===== src/rtl/loa_accumulator_if.sv =====
// rtl/loa_accumulator_if.sv - operand beat stream in, frame result stream out, for loa_accumulator
interface loa_accumulator_if #(
  parameter int WIDTH = 16,
  parameter int ACC_W = 24,
  parameter int CNT_W = 16
);
  logic             in_valid;
  logic             in_ready;
  logic [WIDTH-1:0] in_data;
  logic             in_last;
  logic             out_valid;
  logic             out_ready;
  logic [ACC_W-1:0] out_sum;
  logic             out_ovf;
  logic [CNT_W-1:0] out_count;

  // Producer of beats and consumer of results.
  modport master (
    output in_valid, in_data, in_last, out_ready,
    input  in_ready, out_valid, out_sum, out_ovf, out_count
  );

  // The accumulator itself.
  modport slave (
    input  in_valid, in_data, in_last, out_ready,
    output in_ready, out_valid, out_sum, out_ovf, out_count
  );
endinterface


===== src/rtl/loa_accumulator.sv =====
// rtl/loa_accumulator.sv - frame accumulator using lower-part-OR approximate adds; optional LOA_EXACT_MODE_EN adds exact_mode
module loa_accumulator #(
  parameter int WIDTH  = 16,
  parameter int ACC_W  = 24,
  parameter int APPROX = 8,
  parameter int CNT_W  = 16
) (
  input logic clk,
  input logic rst,
`ifdef LOA_EXACT_MODE_EN
  input logic exact_mode,
`endif
  loa_accumulator_if.slave bus
);

  typedef enum logic [1:0] {
    ST_IDLE = 2'd0,
    ST_ACC  = 2'd1,
    ST_HOLD = 2'd2
  } state_t;

  // Bits below APPROX are produced by OR; APX_IDX is the top approximate bit that feeds the carry.
  localparam logic [ACC_W-1:0] LOW_MASK = {ACC_W{1'b1}} >> (ACC_W - APPROX);
  localparam int               APX_IDX  = (APPROX > 0) ? APPROX - 1 : 0;
  localparam logic [CNT_W-1:0] CNT_MAX  = {CNT_W{1'b1}};

  // Returns {carry_out, sum}. With use_loa low (or APPROX=0) the add is exact.
  function automatic logic [ACC_W:0] loa_add(
    input logic [ACC_W-1:0] x,
    input logic [ACC_W-1:0] y,
    input logic             use_loa
  );
    logic [ACC_W:0]   exact_sum;
    logic [ACC_W:0]   hi_sum;
    logic [ACC_W-1:0] lo_bits;
    logic             carry_in;
    exact_sum = {1'b0, x} + {1'b0, y};
    carry_in  = x[APX_IDX] & y[APX_IDX];
    // Masked operands leave the low bits of hi_sum at zero, so OR-ing the approximate part in is safe.
    hi_sum    = {1'b0, x & ~LOW_MASK} + {1'b0, y & ~LOW_MASK}
              + ((ACC_W+1)'(carry_in) << APPROX);
    lo_bits   = (x | y) & LOW_MASK;
    if (use_loa && (APPROX > 0)) begin
      return hi_sum | {1'b0, lo_bits};
    end
    return exact_sum;
  endfunction

  state_t           state_q, state_d;
  logic [ACC_W-1:0] acc_q, acc_d;
  logic             ovf_q, ovf_d;
  logic [CNT_W-1:0] count_q, count_d;
  logic [ACC_W-1:0] res_sum_q, res_sum_d;
  logic             res_ovf_q, res_ovf_d;
  logic [CNT_W-1:0] res_cnt_q, res_cnt_d;

  logic             in_ready_w;
  logic             out_valid_w;
  logic             accept;
  logic             deliver;
  logic [WIDTH-1:0] in_data_w;
  logic [ACC_W-1:0] operand;
  logic [ACC_W:0]   add_res;
  logic             first_loa;
  logic             frame_loa;

`ifdef LOA_EXACT_MODE_EN
  logic exact_q, exact_d;
  // The mode is taken from the port on a frame's first beat and from the latch afterwards.
  assign first_loa = ~exact_mode;
  assign frame_loa = ~exact_q;
`else
  assign first_loa = 1'b1;
  assign frame_loa = 1'b1;
`endif

  assign in_data_w = bus.in_data;
  assign operand   = ACC_W'(in_data_w);

  // Next-state, accumulate and result-capture logic.
  always_comb begin
    state_d     = state_q;
    acc_d       = acc_q;
    ovf_d       = ovf_q;
    count_d     = count_q;
    res_sum_d   = res_sum_q;
    res_ovf_d   = res_ovf_q;
    res_cnt_d   = res_cnt_q;
    add_res     = '0;
`ifdef LOA_EXACT_MODE_EN
    exact_d     = exact_q;
`endif
    in_ready_w  = (state_q != ST_HOLD);
    out_valid_w = (state_q == ST_HOLD);
    accept      = bus.in_valid & in_ready_w;
    deliver     = out_valid_w & bus.out_ready;

    case (state_q)
      ST_IDLE: begin
        if (accept) begin
          add_res = loa_add('0, operand, first_loa);
          acc_d   = add_res[ACC_W-1:0];
          ovf_d   = 1'b0;
          count_d = CNT_W'(1);
`ifdef LOA_EXACT_MODE_EN
          exact_d = exact_mode;
`endif
          if (bus.in_last) begin
            state_d   = ST_HOLD;
            res_sum_d = acc_d;
            res_ovf_d = ovf_d;
            res_cnt_d = count_d;
          end else begin
            state_d = ST_ACC;
          end
        end
      end

      ST_ACC: begin
        if (accept) begin
          add_res = loa_add(acc_q, operand, frame_loa);
          acc_d   = add_res[ACC_W-1:0];
          ovf_d   = ovf_q | add_res[ACC_W];
          count_d = (count_q == CNT_MAX) ? count_q : count_q + CNT_W'(1);
          if (bus.in_last) begin
            state_d   = ST_HOLD;
            res_sum_d = acc_d;
            res_ovf_d = ovf_d;
            res_cnt_d = count_d;
          end
        end
      end

      ST_HOLD: begin
        // No accept here: the beat after a handoff waits for the IDLE cycle.
        if (deliver) begin
          state_d = ST_IDLE;
        end
      end

      default: begin
        state_d = ST_IDLE;
      end
    endcase
  end

  // State and datapath registers; reset wins over any handshake in the same cycle.
  always_ff @(posedge clk) begin
    if (rst) begin
      state_q   <= ST_IDLE;
      acc_q     <= '0;
      ovf_q     <= 1'b0;
      count_q   <= '0;
      res_sum_q <= '0;
      res_ovf_q <= 1'b0;
      res_cnt_q <= '0;
`ifdef LOA_EXACT_MODE_EN
      exact_q   <= 1'b0;
`endif
    end else begin
      state_q   <= state_d;
      acc_q     <= acc_d;
      ovf_q     <= ovf_d;
      count_q   <= count_d;
      res_sum_q <= res_sum_d;
      res_ovf_q <= res_ovf_d;
      res_cnt_q <= res_cnt_d;
`ifdef LOA_EXACT_MODE_EN
      exact_q   <= exact_d;
`endif
    end
  end

  assign bus.in_ready  = in_ready_w;
  assign bus.out_valid = out_valid_w;
  assign bus.out_sum   = res_sum_q;
  assign bus.out_ovf   = res_ovf_q;
  assign bus.out_count = res_cnt_q;

endmodule


===== src/flat_wrapper.sv =====
// flat-port wrapper written by rule: the top's interface ports become plain ports
module loa_accumulator_flat 
#(
  parameter int WIDTH  = 16,
  parameter int ACC_W  = 24,
  parameter int APPROX = 8,
  parameter int CNT_W  = 16
)
  (clk, rst, bus_in_valid, bus_in_data, bus_in_last, bus_out_ready, bus_in_ready, bus_out_valid, bus_out_sum, bus_out_ovf, bus_out_count);
  loa_accumulator_if #(.WIDTH(WIDTH), .ACC_W(ACC_W), .CNT_W(CNT_W)) bus_i ();
  input logic clk;
  input logic rst;
  input wire logic [$bits(bus_i.in_valid)-1:0] bus_in_valid;
  input wire logic [$bits(bus_i.in_data)-1:0] bus_in_data;
  input wire logic [$bits(bus_i.in_last)-1:0] bus_in_last;
  input wire logic [$bits(bus_i.out_ready)-1:0] bus_out_ready;
  output wire logic [$bits(bus_i.in_ready)-1:0] bus_in_ready;
  output wire logic [$bits(bus_i.out_valid)-1:0] bus_out_valid;
  output wire logic [$bits(bus_i.out_sum)-1:0] bus_out_sum;
  output wire logic [$bits(bus_i.out_ovf)-1:0] bus_out_ovf;
  output wire logic [$bits(bus_i.out_count)-1:0] bus_out_count;
  assign bus_i.in_valid = bus_in_valid;
  assign bus_i.in_data = bus_in_data;
  assign bus_i.in_last = bus_in_last;
  assign bus_i.out_ready = bus_out_ready;
  assign bus_in_ready = bus_i.in_ready;
  assign bus_out_valid = bus_i.out_valid;
  assign bus_out_sum = bus_i.out_sum;
  assign bus_out_ovf = bus_i.out_ovf;
  assign bus_out_count = bus_i.out_count;
  loa_accumulator #(.WIDTH(WIDTH), .ACC_W(ACC_W), .APPROX(APPROX), .CNT_W(CNT_W)) u_core (.clk(clk), .rst(rst), .bus(bus_i));
endmodule

===== config.mk =====
export PLATFORM = ihp-sg13g2
export DESIGN_NAME = loa_accumulator_flat
export DESIGN_NICKNAME = d
export VERILOG_FILES = /design/src/rtl/loa_accumulator_if.sv /design/src/rtl/loa_accumulator.sv /design/src/flat_wrapper.sv
export SDC_FILE = /design/constraint.sdc
export NUM_CORES = 1
export LEC_CHECK = 0
export BUFFER_PORTS_ARGS = -buffer_cell sg13g2_buf_2
export CAP_MARGIN = 20
export CORE_MARGIN = 25
export CORE_UTILIZATION = 40
export CTS_BUF_LIST = sg13g2_buf_4 sg13g2_buf_8 sg13g2_buf_16
export DETAILED_ROUTE_END_ITERATION = 10
export PLACE_DENSITY = 0.64
export SLEW_MARGIN = 10
export SYNTH_ARGS = -nofsm -noshare
export SYNTH_HDL_FRONTEND = slang
export SYNTH_SLANG_ARGS = --single-unit

===== constraint.sdc =====
create_clock -name clk -period 2 [get_ports clk]
set_input_delay 0.4 -clock clk [delete_from_list [all_inputs] [get_ports clk]]
set_output_delay 0.4 -clock clk [all_outputs]
set_load 0.05 [all_outputs]

==> results of run 1 <==
-- layer usage --
metal	up-vias	GRT usage [%]
Metal1	2314	-
Metal2	1894	15.15
Metal3	92	10.19
Metal4	3	0.1348
Metal5	-	0
-- cell families (layout without fill, tap and decap cells) --
logic type | Yosys count | after routing
xor+xnor | 30 | 30
mux | 3 | 3
compound gates | 165 | 165
other cells | 1 | 84
buf+inv | 71 | 158
simple gates | 231 | 231
flops | 84 | 84
-- power groups by stage --
stage,combinational (mW),clock (mW),sequential (mW)
global route,0.370,1.88,2.37
finish,0.330,1.78,2.36
CTS,0.330,1.80,2.36
global placement,0.320,0,2.38
floorplan,0.216,0,2.40
detailed placement,0.327,0,2.38
-- path summary, 6_finish.rpt --
| path | cells after the start | to | slack, ns |
|---|---|---|---|
| setup / recovery | 9 | u_core.bus.out_sum[14] | 0.22 |
| hold / removal | 2 | u_core.bus.out_sum[18] | 0.29 |
| setup reg to reg | 9 | u_core.bus.out_sum[14] | 0.22 |
| hold reg to reg | 2 | u_core.bus.out_sum[18] | 0.29 |
-- layout make-up --
class,count,area (um2),area share (%)
tie cells,84,609.6,5.695
clock buffers,17,749.3,7.000
multi-input cells,429,4137,38.64
flip-flops and latches,84,4115,38.44
inverters,14,78.02,0.7288
repair buffers,115,950.7,8.881
clock inverters,12,65.32,0.6102
-- per-stage QoR --
step,hold WS [ns],setup WS [ns],instances,instance area (um2)
floorplan,0.2676,0.2665,668,9518
global placement,0.2776,0.09574,726,9890
detailed placement,0.2784,0.004741,726,9890
CTS,0.2858,0.2206,755,10710
global route,0.2807,0.07123,755,10710
finish,0.2864,0.2156,755,10710
-- cell usage in the layout, fill, tap and decap left out, types with 3 or more instances in the layout --
cell type and n:
nand3_1 25, nor2b_1 6, inv_1 25, and4_1 3, a22oi_1 21, a21o_1 12
tiehi 84, buf_1 51, xnor2_1 19, xor2_1 11, a21oi_2 3, and2_1 28
mux2_1 3, buf_2 64, or4_1 5, a21oi_1 66, nor3_1 13, buf_16 16
o21ai_1 58, a221oi_1 5, dfrbpq_1 84, nand2b_1 11, nand2_1 55, or2_1 4
nor2_1 55, nand4_1 6, nand3b_1 6
-- flip-flops by register name (all words and copies together), names as in the netlist --
| name | count |
|---|---|
| u_core.acc_q | 24 |
| u_core.bus.out_count | 16 |
| u_core.bus.out_ovf | 1 |
| u_core.bus.out_sum | 24 |
| u_core.count_q | 16 |
| u_core.ovf_q | 1 |
| u_core.state_q | 2 |
-- worst max-delay path, stage by stage, from the launching register on --
cell and delay [ns]:
dfrbpq_1 0.23, xor2_1 0.21, mux2_1 0.20, a22oi_1 0.21, o21ai_1 0.17, buf_1 0.17
or3_1 0.17, a21oi_1 0.10, xnor2_1 0.12, a21oi_1 0.08
==> flow_summary.yaml, run 1 <==
power_and_ir_drop:
  pwr-share-comb_pct: 7.4
  total_power_mw: 4.468
  peakVddDrop_uv: 7777
  switching_power_mw: 0.8108
  powerDensity_mw_per_mm2: 417.4
  swShare_pct: 18.15
  pwr-share-seq_pct: 52.9
  clockPowerShare_pct: 39.7
  internal_power_mw: 3.656
  power.leakage_nw: 748.8
synthesis:
  yosys.area.top_type: "dfrbpq_1"
  synthSimpleGateAreaFrac_pct: 22.71
  synth_area_leaders: "dfrbpq_1 (46%), a21oi_1 (6.7%), o21ai_1 (5.9%)"
  post-synth-top-count-cell: "dfrbpq_1"
  synth_top_flop_cell: "dfrbpq_1"
  synth_comb_area_leader: "simple AND/OR/NAND/NOR gates"
  synth_area_mm2: 0.008916
  synth_mux_area_share_pct: 0.6106
  yosysUniqueCellTypes: 39
  synth.cells.most_frequent: "dfrbpq_1 (84), a21oi_1 (66), o21ai_1 (58), nand2_1 (55), nor2_1 (55)"
  synth_warnings: 1
  ys_ff_latch: 84
  syn_area_per_cell_um2: 15.24
  synth-compound-area-share_pct: 18.19
  synth_xor_area_share_pct: 4.884
  synth_top_area_share_pct: 46.16
  synthCells: 585
  yosysSeqAreaShare_pct: 46.16
routing:
  num_vias: 4303
  drt-pass1-iter-count: 4
  wl_per_cell_um: 23.73
  drtAntennaViolNets: 0
  metal3_wirelength_um: 8230
  drtIter0Drc: 244
  wirelength_um: 17920
  drc_errors: 0
  wl_metal2_um: 9247
  viasPerCell: 5.699
  top_layer_used: "Metal5"
  wl_metal4_um: 427
clocking:
  clkTransAtPathRegs_ns: 0.03
  clock-sinks: 84
  numCtsBuffers: 17
  cts_resized: 0
  insertion_delay_ns: 0.30
  cts_max_path_buffers: 2
  cts_setup_buffers: 0
  ctsHtreeMaxLevel: 4
  ctsHoldBuffers: 0
  cts_tree: "done"
  clockRootBuffer: "buf_8"
sta:
  setup-tns-final_ns: 0
  slew_headroom_pct: 85.46
  skew_ns: 0.002848
  slew_violations: 0
  layout_min_cycle_time_ns: 1.784
  fin_crit_sh_pct: 89.22
  finalSetupViolCount: 0
  drv_fanout: 1
  rsz0062_at_grt: "no"
  fmax_ghz: 0.5604
  worst_pin_slew_ns: 0.3645
  hold_violations: 0
worst_setup_path:
  r2r-start: "u_core.acc_q[12]"
  cp.required_ns: 2.17
  path_max_fanout: 7
  crit_type: "flop to flop"
  cp-start-kind: "flop"
  cp-end-kind: "flop"
  cp.arrival_ns: 1.96
  critPathLaunch: "u_core.acc_q[12]"
placement:
  hpwl_um: 14110
  gp_congestion: 0.5062
  portBuffers: 63
die:
  die_area_mm2: 0.03972
  tapCellCount: 0
  die_w_um: 199.3
  rows: 39
  ios: 64
  fp.coreArea_mm2: 0.02194
  start_util_pct: 40.65
  die_h_um: 199.3
grt:
  grt-ovfl-total: 0
  grt_max_degree: 17
  grt_pass1_vias: 4255
  grt_usage_pct: 6.236
  antenna_found_initial: 0
  grt_pass1_wl_um: 28070
min_path:
  hp-class: "flop to flop"
  hold_start: "u_core.bus.out_sum[18]"
status:
  violations: "fanout limit"
  status: "finished with violations"
layout:
  finish.utilization_pct: 48.80
  area_growth_pct: 20.07
  antenna_cells: 0
  nFillCells: 1334
  nNetsFinal: 766
  drive_above_1_share_pct: 12.32
flow_run:
  drv_cap: 0
(Power assumes the default switching activity.)
==> run 2, diff against run 1 <==
CELL_PAD_IN_SITES_DETAIL_PLACEMENT = 0   (was not set)
CELL_PAD_IN_SITES_GLOBAL_PLACEMENT = 1   (was not set)
PLACE_DENSITY = 0.77   (was 0.64)
==> run 2 against run 1 <==
Effect of this change:
- the run still ends with fanout limit unresolved
- sequential share of layout area fell by 0.15 points
- cell count rose by 0.40%
- hold slack improved by 0.0064 ns
- core utilization rose by 0.19 points
- clock-buffer cell count did not move
- worst setup slack improved by 0.016 ns
- combinational power barely moved
- sequential power barely moved
- critical path depth did not move
- via count fell by 0.51%
- total power barely moved
==> flow_summary.yaml, run 2 (synthesized netlist as in run 1, its figures left out) <==
status:
  status: "finished with violations"
  violations: "fanout limit"
routing:
  wirelength_um: 17710
  wl_metal4_um: 189
  drt-pass1-iter-count: 4
  metal3_wirelength_um: 7677
  drc_errors: 0
  viasPerCell: 5.648
  wl_per_cell_um: 23.37
  wl_metal2_um: 9846
  drtIter0Drc: 200
  drtAntennaViolNets: 0
  num_vias: 4281
sta:
  timing.final.ws_setup_ns: 0.2312
  slew_violations: 0
  hold_violations: 0
  worst_pin_slew_ns: 0.3086
  drv_fanout: 1
  layout_min_cycle_time_ns: 1.769
  rsz0062_at_grt: "no"
  setup-tns-final_ns: 0
  fin_crit_sh_pct: 88.44
  skew_ns: 0.01808
  fmax_ghz: 0.5654
  finalSetupViolCount: 0
  slew_headroom_pct: 87.69
clocking:
  ctsHoldBuffers: 0
  cts_tree: "done"
  clock-sinks: 84
  cts_max_path_buffers: 2
  ctsHtreeMaxLevel: 4
  clockRootBuffer: "buf_8"
  clkTransAtPathRegs_ns: 0.03
  cts_setup_buffers: 0
  insertion_delay_ns: 0.31
  cts_resized: 0
  numCtsBuffers: 17
layout:
  final-seq-area_mm2: 0.004115
  area_growth_pct: 20.53
  finish.utilization_pct: 48.99
  final_cell_mix: "dfrbpq_1 (84), tiehi (84), a21oi_1 (66), buf_2 (66), o21ai_1 (58)"
  antenna_cells: 0
  nNetsFinal: 769
  nFillCells: 1318
  multi_input_area_mm2: 0.004137
  drive_above_1_share_pct: 12.66
  design_area_mm2: 0.01075
power_and_ir_drop:
  switching_power_mw: 0.8103
  swShare_pct: 18.13
  power.leakage_nw: 749.3
  pwr-share-seq_pct: 52.8
  pwr-share-comb_pct: 7.4
  peakVddDrop_uv: 33440
  powerDensity_mw_per_mm2: 415.8
  clockPowerShare_pct: 39.8
  internal_power_mw: 3.658
flow_run:
  drv_cap: 0
die:
  ios: 64
  rows: 39
  fp.coreArea_mm2: 0.02194
  die_h_um: 199.3
  die_w_um: 199.3
  die_area_mm2: 0.03972
  tapCellCount: 0
  start_util_pct: 40.65
placement:
  placed_cell_area_mm2: 0.009932
  hpwl_um: 13870
  pre_cts_slack_ns: 0.07809
  portBuffers: 63
  gp_congestion: 0.4908
grt:
  grt_pass1_vias: 4412
  grt_pass1_wl_um: 28250
  grt_max_degree: 17
  grt-ovfl-total: 0
  grt_usage_pct: 6.169
  antenna_found_initial: 0
worst_setup_path:
  path_max_fanout: 8
  cp-end-kind: "flop"
  cp.required_ns: 2.16
  cp-start-kind: "flop"
  r2r_slack_ns: 0.23
  cp.arrival_ns: 1.93
  rr_worst_depth: 9
  crit_type: "flop to flop"
min_path:
  holdPathStages: 2
  hp-class: "flop to flop"
[run 2: metrics by stage]
step | instances | power [mW] | hold WS [ns]
detailed placement | 729 | 2.711 | 0.2851
CTS | 758 | 4.509 | 0.2766
global route | 758 | 4.626 | 0.2584
global placement | 729 | 2.705 | 0.2797
finish | 758 | 4.469 | 0.2928
floorplan | 668 | 2.621 | 0.2676
[run 2: metal layers]
metal / up-vias / part of all wire (%) / GRT usage (%)
Metal2: 1900 / 56 / 15.83
Metal1: 2330 / - / -
Metal4: 0 / 1.1 / 0
Metal3: 51 / 43 / 9.535
Metal5: - / 0 / 0
[run 2: final timing paths]
path | end | start
min | u_core.bus.out_sum[16] | u_core.bus.out_sum[16]
max reg2reg | u_core.bus.out_count[3] | u_core.count_q[2]
max | u_core.bus.out_count[3] | u_core.count_q[2]
min reg2reg | u_core.bus.out_sum[16] | u_core.bus.out_sum[16]
[run 2: final cells by class]
type | instances | share of cell area [%]
Multi-Input combinational cell | 429 | 38.49
Sequential cell | 84 | 38.29
Timing Repair Buffer | 118 | 9.235
Clock buffer | 17 | 6.973
Tie cell | 84 | 5.673
Inverter | 14 | 0.7260
Clock inverter | 12 | 0.6078
[run 2: worst max-delay path, cell delays in order (launching register included)]
cell	delay, ns
dfrbpq_1	0.26
and4_1	0.18
and4_1	0.25
nand3_1	0.20
nor2_1	0.13
nand2_1	0.13
buf_1	0.17
o21ai_1	0.09
nand3_1	0.12
a21oi_1	0.09
[run 2: power by group through the flow]
stage               sequential [mW]  clock (mW)  combinational, mW
finish                         2.36        1.78              0.331
global route                   2.36        1.89              0.371
CTS                            2.36        1.82              0.332
detailed placement             2.38           0              0.330
global placement               2.38           0              0.325
floorplan                      2.40           0              0.216
==> run 3, diff against run 2 <==
ABC_AREA = 1   (was not set)
CORE_MARGIN = 20   (was 25)
PLACE_DENSITY = 0.78   (was 0.77)
clock period = 2.1 ns   (was 2 ns; I/O delays follow)
==> run 3 against run 2 <==
Effect of this change:
- the flow still finishes with violations (fanout limit)
- flip-flop and latch count stayed put
- sequential share of layout area rose by 1.7 points
- fmax is 13% lower
- clock-buffer cell count stayed put
- synthesized area down 11%
- global-route usage decreased by 0.23 points
- critical path type unchanged
- largest cell class is now sequential cells
==> flow_summary.yaml, run 3 <==
power_and_ir_drop:
  pwr-share-comb_pct: 8.9
  swShare_pct: 18.75
  powerDensity_mw_per_mm2: 425.1
  internal_power_mw: 3.556
  power.leakage_nw: 601.5
  clockPowerShare_pct: 38.4
  peakVddDrop_uv: 6972
  switching_power_mw: 0.8209
  pwr-share-seq_pct: 52.7
routing:
  drc_errors: 0
  drtAntennaViolNets: 0
  wirelength_um: 13880
  drt-pass1-iter-count: 4
  viasPerCell: 5.055
  top_layer_used: "Metal4"
  wl_metal4_um: 96
  wl_per_cell_um: 19.44
  num_vias: 3609
  wl_metal2_um: 7931
  metal3_wirelength_um: 5850
  drtIter0Drc: 118
sta:
  finalSetupViolCount: 0
  worst_pin_slew_ns: 0.2972
  slew_headroom_pct: 88.15
  rsz0062_at_grt: "yes"
  fmax_ghz: 0.4928
  layout_min_cycle_time_ns: 2.029
  skew_ns: 0.005704
  drv_fanout: 1
  fin_crit_sh_pct: 96.63
  slew_violations: 0
  hold_violations: 0
  worst_hold_slack_ns: 0.3075
  timing.final.ws_setup_ns: 0.07087
grt:
  grt_max_degree: 17
  grt_usage_pct: 5.942
  antenna_found_initial: 0
  grt_pass1_wl_um: 22820
  grt-ovfl-total: 0
  grt_pass1_vias: 3760
placement:
  portBuffers: 63
  gp_congestion: 0.5139
  hpwl_um: 10720
  pre_cts_slack_ns: -0.04372
  placed_cell_area_mm2: 0.009312
status:
  violations: "fanout limit"
  status: "finished with violations"
die:
  die_area_mm2: 0.03273
  die_h_um: 180.9
  ios: 64
  start_util_pct: 41.50
  rows: 36
  tapCellCount: 0
  die_w_um: 180.9
  fp.coreArea_mm2: 0.01914
synthesis:
  synth-compound-area-share_pct: 22.82
  syn_area_per_cell_um2: 15.88
  yosysUniqueCellTypes: 31
  synthCells: 500
  synth.cells.most_frequent: "a21oi_1 (104), dfrbpq_1 (84), o21ai_1 (75), inv_1 (44), nand2_1 (44)"
  synth_warnings: 1
  synth_area_leaders: "dfrbpq_1 (52%), a21oi_1 (12%), o21ai_1 (8.6%)"
  synth_comb_area_leader: "compound AO/OA/AOI/OAI gates"
  synth_top_area_share_pct: 51.82
  synthSimpleGateAreaFrac_pct: 12.66
  synth_area_mm2: 0.007942
  yosysSeqAreaShare_pct: 51.82
  synth_top_flop_cell: "dfrbpq_1"
  synth_xor_area_share_pct: 5.666
  post-synth-top-count-cell: "a21oi_1"
  yosys.area.top_type: "dfrbpq_1"
  synth_mux_area_share_pct: 0
  ys_ff_latch: 84
clocking:
  clockRootBuffer: "buf_8"
  clock-sinks: 84
  numCtsBuffers: 17
  clkTransAtPathRegs_ns: 0.03
  ctsHtreeMaxLevel: 4
  insertion_delay_ns: 0.30
  cts_tree: "done"
  cts_max_path_buffers: 2
worst_setup_path:
  path_max_fanout: 8
  cp-end-kind: "flop"
  cp-start-kind: "flop"
  cp.required_ns: 2.27
  crit_type: "flop to flop"
  cp.arrival_ns: 2.20
min_path:
  hp-class: "flop to flop"
layout:
  drive_above_1_share_pct: 21.01
  design_area_mm2: 0.01030
  area_growth_pct: 29.68
  nNetsFinal: 725
  final_common_cell: "a21oi_1"
  antenna_cells: 0
  final_cell_mix: "a21oi_1 (98), tiehi (84), dfrbpq_1 (83)"
flow_run:
  drv_cap: 0
-- run 3: changes by cell type after synthesis, moves of 8 or more --
| cell | previous run | this run |
|---|---|---|
| nand3_1 | 25 | 8 |
| o21ai_1 | 58 | 75 |
| and2_1 | 28 | 3 |
| nor3_1 | 13 | 0 |
| inv_1 | 13 | 44 |
| nand2_2 | 1 | 20 |
| a21oi_1 | 66 | 104 |
| nand2_1 | 55 | 44 |
| nor2_2 | 2 | 10 |
| a21o_1 | 12 | 0 |
| buf_1 | 39 | 24 |
| a22oi_1 | 21 | 4 |
| nor2_1 | 55 | 7 |
-- run 3: worst paths after layout --
kind	startpoint	endpoint	slack, ns	depth (start not counted)
setup / recovery	u_core.count_q[1]	u_core.count_q[2]	0.07	26
hold / removal	u_core.count_q[10]	u_core.count_q[10]	0.31	2
setup reg to reg	u_core.count_q[1]	u_core.count_q[2]	0.07	26
hold reg to reg	u_core.count_q[10]	u_core.count_q[10]	0.31	2
-- run 3: metrics by stage --
step | util (%) | instances | TNS [ns] | total power [mW]
final | 53.81 | 714 | 0 | 4.378
after global routing | 53.81 | 714 | -0.5562 | 4.531
after CTS | 52.95 | 705 | 0 | 4.426
after detailed placement | 48.65 | 676 | -0.1692 | 2.716
after global placement | 48.65 | 676 | -0.001162 | 2.710
after floorplan | - | 583 | 0 | 2.597
-- run 3: metal layers --
layer / global-route usage (%) / vias to the layer above
Metal1: - / 2062
Metal2: 15.03 / 1529
Metal3: 9.354 / 18
Metal4: 0.02734 / 0
Metal5: 0 / -
-- run 3: area by class of cell --
class,instances,area (um2)
Tie cell,84,609.6
Fill cell,1119,8840
Inverter,46,266.7
Clock buffer,17,749.3
Timing Repair Buffer,135,1168
Clock inverter,12,65.32
Multi-Input combinational cell,336,3322
Sequential cell,84,4117
-- run 3: power groups by stage --
stage | Combinational, mW | Clock [mW] | Sequential, mW
after floorplan | 0.199 | 0 | 2.40
after global placement | 0.386 | 0 | 2.32
after detailed placement | 0.391 | 0 | 2.33
after CTS | 0.392 | 1.73 | 2.31
after global routing | 0.434 | 1.78 | 2.31
final | 0.390 | 1.68 | 2.31
-- run 3: kinds of logic (layout without fill, tap and decap cells) --
kind of cell              Yosys count  count (layout)
DFF                                84              84
xor gates and xnor gates           31              31
AOI/OAI and AO/OA                 193             193
other                               1              84
buffers and inverters              79             210
and+or+nand+nor                   112             112
-- run 3: what timing repair did --
| item | in CTS | in global routing |
|---|---|---|
| hold buffers | 0 | 0 |
| pin swaps | 0 | 4 |
| gates resized for setup | 3 | 20 |
| endpoints found under the setup margin | 13 | 32 |
| setup buffers | 0 | 9 |
-- run 3: critical path, stage by stage (launching register included) --
cell      delay [ns]
dfrbpq_2        0.20
nand2_2         0.07
nor2_2          0.08
and2_2          0.12
nand2_2         0.06
nor2_2          0.08
inv_2           0.04
nor2_2          0.07
inv_2           0.04
nor2_2          0.06
and2_2          0.12
nand2_2         0.06
nor2_2          0.08
inv_2           0.04
nor2_2          0.07
inv_2           0.04
nor2_2          0.05
and2_1          0.09
inv_2           0.03
nor2_2          0.05
inv_2           0.04
nor2_2          0.07
inv_4           0.07
buf_16          0.09
a21oi_2         0.08
nand2_2         0.07
a21oi_2         0.06
